$ cat src/rtl/eth_led_pkg.sv
// Shared definitions for the Ethernet PHY LED status controller.
//   port_state_t : per-port LED state machine encoding
//   LM_*         : led_mode values (normal / all off / lamp test / locate)
package eth_led_pkg;

  typedef enum logic [1:0] {
    DOWN    = 2'd0,
    UP_IDLE = 2'd1,
    UP_ACT  = 2'd2
  } port_state_t;

  localparam logic [1:0] LM_NORMAL = 2'd0;
  localparam logic [1:0] LM_OFF    = 2'd1;
  localparam logic [1:0] LM_LAMP   = 2'd2;
  localparam logic [1:0] LM_LOCATE = 2'd3;

endpackage

$ cat src/rtl/eth_led_port.sv
// One PHY port's LED status path: 2-flop input synchronizers, link debounce,
// activity pulse stretching, DOWN/UP_IDLE/UP_ACT state machine and the
// registered LED output mux with global mode override.
// Ports:
//   clk, rst                  clock, asynchronous active-low reset
//   phy_link/spd100/act       raw PHY signals (asynchronous to clk)
//   led_mode                  global LED mode (clk domain)
//   blink_phase, blink_wrap   shared blink generator phase and wrap strobe
//   led_link/speed/act        registered LED drives
//   link_chg                  1-cycle pulse per accepted link transition
module eth_led_port
  import eth_led_pkg::*;
#(
  parameter int unsigned DEBOUNCE_CYC = 500000,
  parameter int unsigned STRETCH_CYC  = 2500000
) (
  input  logic       clk,
  input  logic       rst,
  input  logic       phy_link,
  input  logic       phy_spd100,
  input  logic       phy_act,
  input  logic [1:0] led_mode,
  input  logic       blink_phase,
  input  logic       blink_wrap,
  output logic       led_link,
  output logic       led_speed,
  output logic       led_act,
  output logic       link_chg
);

  localparam int unsigned DB_W = $clog2(DEBOUNCE_CYC + 1);
  localparam int unsigned ST_W = $clog2(STRETCH_CYC + 1);
  localparam logic [DB_W-1:0] DB_LAST = DB_W'(DEBOUNCE_CYC - 1);
  localparam logic [ST_W-1:0] ST_LOAD = ST_W'(STRETCH_CYC);

  logic [1:0]      link_sync, spd_sync, act_sync;
  logic            link_s, spd_s, act_s, act_d, act_rise;
  logic            link_db, link_db_nxt, accept, chg_q;
  logic [DB_W-1:0] db_cnt;
  logic [ST_W-1:0] st_cnt;
  logic            act_hot;
  port_state_t     state_q, state_d;

  assign link_s   = link_sync[1];
  assign spd_s    = spd_sync[1];
  assign act_s    = act_sync[1];
  assign act_rise = act_s & ~act_d;
  assign act_hot  = (st_cnt != '0);

  assign accept      = (link_s != link_db) && (db_cnt == DB_LAST);
  assign link_db_nxt = accept ? link_s : link_db;

  // Synchronizers, debounce and stretch.
  // link_chg is pipelined one stage so it lines up with the LED outputs,
  // which are registered from the state that moves together with link_db.
  always_ff @(posedge clk or negedge rst) begin
    if (!rst) begin
      link_sync <= '0;
      spd_sync  <= '0;
      act_sync  <= '0;
      act_d     <= 1'b0;
      link_db   <= 1'b0;
      db_cnt    <= '0;
      chg_q     <= 1'b0;
      link_chg  <= 1'b0;
      st_cnt    <= '0;
    end else begin
      link_sync <= {link_sync[0], phy_link};
      spd_sync  <= {spd_sync[0], phy_spd100};
      act_sync  <= {act_sync[0], phy_act};
      act_d     <= act_s;

      if (link_s == link_db || accept) db_cnt <= '0;
      else                             db_cnt <= db_cnt + DB_W'(1);
      link_db  <= link_db_nxt;
      chg_q    <= accept;
      link_chg <= chg_q;

      if (!link_db)          st_cnt <= '0;
      else if (act_rise)     st_cnt <= ST_LOAD;
      else if (st_cnt != '0) st_cnt <= st_cnt - ST_W'(1);
    end
  end

  always_ff @(posedge clk or negedge rst) begin
    if (!rst) state_q <= DOWN;
    else      state_q <= state_d;
  end

  // The FSM follows the debounced link on the same edge link_db updates,
  // so the LEDs go dark one cycle after link_db falls.
  always_comb begin
    state_d = state_q;
    case (state_q)
      DOWN:    if (link_db_nxt) state_d = UP_IDLE;
      UP_IDLE: if (act_hot) state_d = UP_ACT;
      UP_ACT:  if (!act_hot && blink_wrap && blink_phase) state_d = UP_IDLE;
      default: state_d = DOWN;
    endcase
    if (!link_db_nxt) state_d = DOWN;
  end

  always_ff @(posedge clk or negedge rst) begin
    if (!rst) begin
      led_link  <= 1'b0;
      led_speed <= 1'b0;
      led_act   <= 1'b0;
    end else begin
      case (led_mode)
        LM_OFF: begin
          led_link  <= 1'b0;
          led_speed <= 1'b0;
          led_act   <= 1'b0;
        end
        LM_LAMP: begin
          led_link  <= 1'b1;
          led_speed <= 1'b1;
          led_act   <= 1'b1;
        end
        LM_LOCATE: begin
          led_link  <= blink_phase;
          led_speed <= blink_phase;
          led_act   <= blink_phase;
        end
        default: begin
          led_link  <= (state_q != DOWN);
          led_speed <= (state_q != DOWN) & spd_s;
          led_act   <= (state_q == UP_IDLE) | ((state_q == UP_ACT) & ~blink_phase);
        end
      endcase
    end
  end

endmodule

$ cat src/rtl/eth_led_status_ctrl.sv
// Multi-port Ethernet PHY LED status controller top level.
// Holds the shared blink generator and instantiates one eth_led_port per PHY.
// Ports:
//   clk, rst                        clock, asynchronous active-low reset
//   phy_link/phy_spd100/phy_act     raw per-port PHY signals (asynchronous)
//   led_mode                        0 normal, 1 all off, 2 lamp test, 3 locate
//   led_link/led_speed/led_act      per-port LED drives
//   link_chg                        per-port debounced link change pulse
module eth_led_status_ctrl
  import eth_led_pkg::*;
#(
  parameter int unsigned N_PORTS        = 4,
  parameter int unsigned DEBOUNCE_CYC   = 500000,
  parameter int unsigned STRETCH_CYC    = 2500000,
  parameter int unsigned BLINK_HALF_CYC = 2500000
) (
  input  logic               clk,
  input  logic               rst,
  input  logic [N_PORTS-1:0] phy_link,
  input  logic [N_PORTS-1:0] phy_spd100,
  input  logic [N_PORTS-1:0] phy_act,
  input  logic [1:0]         led_mode,
  output logic [N_PORTS-1:0] led_link,
  output logic [N_PORTS-1:0] led_speed,
  output logic [N_PORTS-1:0] led_act,
  output logic [N_PORTS-1:0] link_chg
);

  localparam int unsigned BL_W = $clog2(BLINK_HALF_CYC + 1);
  localparam logic [BL_W-1:0] BL_LAST = BL_W'(BLINK_HALF_CYC - 1);

  logic [BL_W-1:0] blink_cnt;
  logic            blink_phase;
  logic            blink_wrap;

  assign blink_wrap = (blink_cnt == BL_LAST);

  always_ff @(posedge clk or negedge rst) begin
    if (!rst) begin
      blink_cnt   <= '0;
      blink_phase <= 1'b0;
    end else begin
      blink_cnt   <= blink_wrap ? '0 : blink_cnt + BL_W'(1);
      blink_phase <= blink_phase ^ blink_wrap;
    end
  end

  for (genvar g = 0; g < N_PORTS; g++) begin : g_port
    eth_led_port #(
      .DEBOUNCE_CYC(DEBOUNCE_CYC),
      .STRETCH_CYC (STRETCH_CYC)
    ) u_port (
      .clk        (clk),
      .rst        (rst),
      .phy_link   (phy_link[g]),
      .phy_spd100 (phy_spd100[g]),
      .phy_act    (phy_act[g]),
      .led_mode   (led_mode),
      .blink_phase(blink_phase),
      .blink_wrap (blink_wrap),
      .led_link   (led_link[g]),
      .led_speed  (led_speed[g]),
      .led_act    (led_act[g]),
      .link_chg   (link_chg[g])
    );
  end

endmodule
$ cat config.mk
export PLATFORM = ihp-sg13g2
export DESIGN_NAME = eth_led_status_ctrl
export DESIGN_NICKNAME = d
export VERILOG_FILES = /design/src/rtl/eth_led_pkg.sv /design/src/rtl/eth_led_port.sv /design/src/rtl/eth_led_status_ctrl.sv
export SDC_FILE = /design/constraint.sdc
export NUM_CORES = 1
export LEC_CHECK = 0
export ABC_AREA = 0
export BUFFER_PORTS_ARGS = -buffer_cell sg13g2_buf_4
export CORE_AREA = 18 18 216 219
export DETAILED_ROUTE_END_ITERATION = 10
export DIE_AREA = 0 0 234 237
export GPL_TIMING_DRIVEN = 0
export MAX_ROUTING_LAYER = Metal4
export PLACE_DENSITY = 0.77
export REMOVE_ABC_BUFFERS = 1
export SLEW_MARGIN = 0
export SYNTH_ARGS = -nofsm -noshare
export SYNTH_HDL_FRONTEND = slang
export SYNTH_SLANG_ARGS = --single-unit
export TNS_END_PERCENT = 30
$ cat constraint.sdc
create_clock -name clk -period 1.5 [get_ports clk]
set_clock_uncertainty 0.2 [all_clocks]
set_input_delay 0.375 -clock clk [delete_from_list [all_inputs] [get_ports clk]]
set_output_delay 0.375 -clock clk [all_outputs]
set_load 0.02 [all_outputs]
==> run_results.csv <==
group,metric,value,unit
status,status,"finished with violations",
status,violations,"hold timing, setup timing",
setup_path,crit_chain,"or4_1 -> or4_1 -> buf_8 -> buf_16 -> nand2b_2 -> buf_8 -> buf_8 -> o21ai_1 -> nor3_2",
placed_design,gp_congestion,0.561,
cts,clock_sinks,247,
detailed_routing,wl_metal3,12900,microns
synthesis,yosysUniqueCellTypes,36,
cts,cts_tree,"done",
power,power.share.clock,36.6,%
global_routing,grt_max_degree,9,
setup_path,critPathLaunchType,"flip-flop",
detailed_routing,vias,8519,
detailed_routing,wl_metal2,19200,microns
power,p_leak,1070,nW
detailed_routing,wl_per_cell,24.9,microns
sta,period_share,105,%
synthesis,yosysSeqAreaShare,57.0,%
final_layout,fin_area,24600,sq um
setup_path,crit_top_cell,"buf_8",
floorplanning,ioPinCount,32,
detailed_routing,drt_wl_total,33000,microns
sta,whs,-3.69,ps
sta,max_freq,633,MHz
sta,relSlewSlack,85.9,%
synthesis,syn_area_per_cell,18.3,sq um
sta,drv_fanout,0,
floorplanning,die-area,55500,sq um
cts,clk_latency,290,ps
setup_path,cp_max_fo,8,
detailed_routing,drt-pass1-iter-count,5,
hold_path,hold_class,"flip-flop to flip-flop",
run,cap_violations,0,
power,power.internal,12.6,mW
detailed_routing,drc,0,
sta,fin_crit,1580,ps
synthesis,netlist_instances,1162,
floorplanning,core,38900,sq um
sta,fin_ws,-79.2,ps
final_layout,nets,1338,
sta,finalHoldViolCount,2,
floorplanning,taps,0,
detailed_routing,dr_wl_metal4,840,microns
cts,cts.htree.levels,3,
detailed_routing,drtIter0Drc,538,
placed_design,hpwl,21700,microns
sta,rsz0062_at_grt,"true",
synthesis,syn-cell-area,21200,sq um
synthesis,yosys_warnings,1,
detailed_routing,vias_per_cell,6.44,
final_layout,layout_common_cells,"dfrbpq_1, nor2_1, buf_1",
setup_path,worstPathArrival,1550,ps
setup_path,slowest_stage,"or4_1",
final_layout,insertedDiodeCount,0,
final_layout,area_growth,16.0,%
setup_path,cp.required,1470,ps
setup_path,path_class,"flip-flop to flip-flop",
cts,cts_max_path_buffers,3,
floorplanning,placementRows,52,
setup_path,critPathMaxStageDelay,220,ps
setup_path,cp-end-kind,"flip-flop",
sta,setup_viol,17,
floorplanning,die_width,234,microns
final_layout,final_common_cell,"dfrbpq_1",
placed_design,io_buffers,31,
sta,worst_slew_pin_slew,355,ps
power,irDropWorstVdd,0.00758,V
sta,finalMaxSlewViolations,0,
final_layout,drive_gt1_share,15.4,%
placed_design,dpl_cell_area,21500,sq um
setup_path,crit_family,"simple AND/OR/NAND/NOR gates",
synthesis,synth-main-ff-cell,"dfrbpq_1",
power,p_seq_share,61.4,%
global_routing,grt_use_total,10.7,%
detailed_routing,ant_nets,0,
global_routing,antenna_found_initial,0,
cts,clockRootBuffer,"buf_8",
power,power_switching,2.05,mW
synthesis,synth-seq-cells,247,
global_routing,grt_pass1_vias,8489,
floorplanning,die_h,237,microns
global_routing,grt_pass1_wl,52900,microns
cts,cts.clk_slew.worst_paths,20,ps
global_routing,grt_overflow,0,
floorplanning,initial_core_util,54.6,%
power,powerDensity,596,nW/um^2
cts,cts_buffers,40,
setup_path,crit_buf_inv,4,
power,pwr-share-comb,2.0,%
power,p_sw_share,13.9,%
[area by class of cell]
class	instances	area, sq um
Inverter	36	196
Fill cell	1789	14200
Clock inverter	1	5.44
Sequential cell	247	12100
Multi-Input combinational cell	794	8430
Timing Repair Buffer	203	2200
Clock buffer	41	1660
[power by group through the flow]
stage	clock network, mW	logic [mW]	registers [mW]
after floorplan	0	0.0589	9.07
after global placement	0	0.208	9.09
after detailed placement	0	0.251	9.07
after CTS	5.44	0.289	9.00
after global routing	5.67	0.325	9.01
final	5.37	0.297	9.01
[routing by layer]
layer / global-route usage (%) / share of wire [%] / vias up
Metal4: 0.0239 / 2.5 / 0
Metal2: 21.2 / 58 / 3901
Metal1: - / - / 4441
Metal5: - / 0 / -
Metal3: 10.9 / 39 / 177
[synth_stat cells (26+ instances only)]
| cell type | number | area, sq um |
|---|---|---|
| buf_2 | 26 | 236 |
| nand4_1 | 26 | 283 |
| xor2_1 | 55 | 798 |
| o21ai_1 | 55 | 499 |
| dfrbpq_1 | 247 | 12100 |
| nor3_1 | 35 | 318 |
| a21oi_1 | 73 | 662 |
| nor4_1 | 35 | 381 |
| nand3_1 | 45 | 408 |
| inv_1 | 36 | 196 |
| nor2_1 | 166 | 1200 |
| buf_1 | 47 | 341 |
| nand2_1 | 63 | 457 |
| xnor2_1 | 76 | 1100 |
[sequential cells by signal (all words and copies together) (netlist names)]
signal                   count
g_port.u_port.st_cnt        88
g_port.u_port.db_cnt        76
blink_cnt                   22
g_port.u_port.act_sync       8
g_port.u_port.link_sync      8
g_port.u_port.spd_sync       8
g_port.u_port.state_q        8
g_port.u_port.act_d          4
g_port.u_port.chg_q          4
g_port.u_port.led_act        4
g_port.u_port.led_link       4
g_port.u_port.led_speed      4
g_port.u_port.link_chg       4
g_port.u_port.link_db        4
blink_phase                  1
[timing repair]
action	CTS	global route
pin swaps	26	47
gates resized for setup	57	70
hold buffers	22	0
setup buffers	31	40
endpoints found under the hold margin	22	0
endpoints found under the setup margin	202	142
[through the flow]
step                      TNS (ps)  std cells  worst slack (ps)  power [mW]  util, %
after detailed placement    -71120       1189              -659        9.32     55.3
after floorplan              -5370       1077              -365        9.13        -
after global placement     -237860       1108              -938        9.30     53.8
after CTS                    -1090       1283              -110        14.7     61.9
after global routing         -3310       1322              -158        15.0     63.4
final                         -597       1322             -79.2        14.7     63.4
[worst paths after layout]
check                                               end  slack [ps]  cells after the start                         start
setup / recovery            g_port[3].u_port.st_cnt[18]         -80                      9    g_port[3].u_port.st_cnt[1]
max in group asynchronous     g_port[1].u_port.led_link         110                      6                           rst
setup reg to reg            g_port[3].u_port.st_cnt[18]         -80                      9    g_port[3].u_port.st_cnt[1]
min in group asynchronous   g_port[2].u_port.st_cnt[15]         250                      2                           rst
hold / removal             g_port[3].u_port.act_sync[1]          -4                      0  g_port[3].u_port.act_sync[0]
hold reg to reg            g_port[3].u_port.act_sync[1]          -4                      0  g_port[3].u_port.act_sync[0]
[cell families (layout without fill, tap and decap cells)]
kind of cell	count (synthesis)	after routing	share of synthesized area [%]
muxes	7	7	0.598
and+or+nand+nor	520	520	22.9
xor gates and xnor gates	131	131	8.95
DFF	247	247	57.0
buffers and inverters	121	281	4.55
AOI/OAI and AO/OA	136	136	5.98
Power figures use the tool's default switching activity.
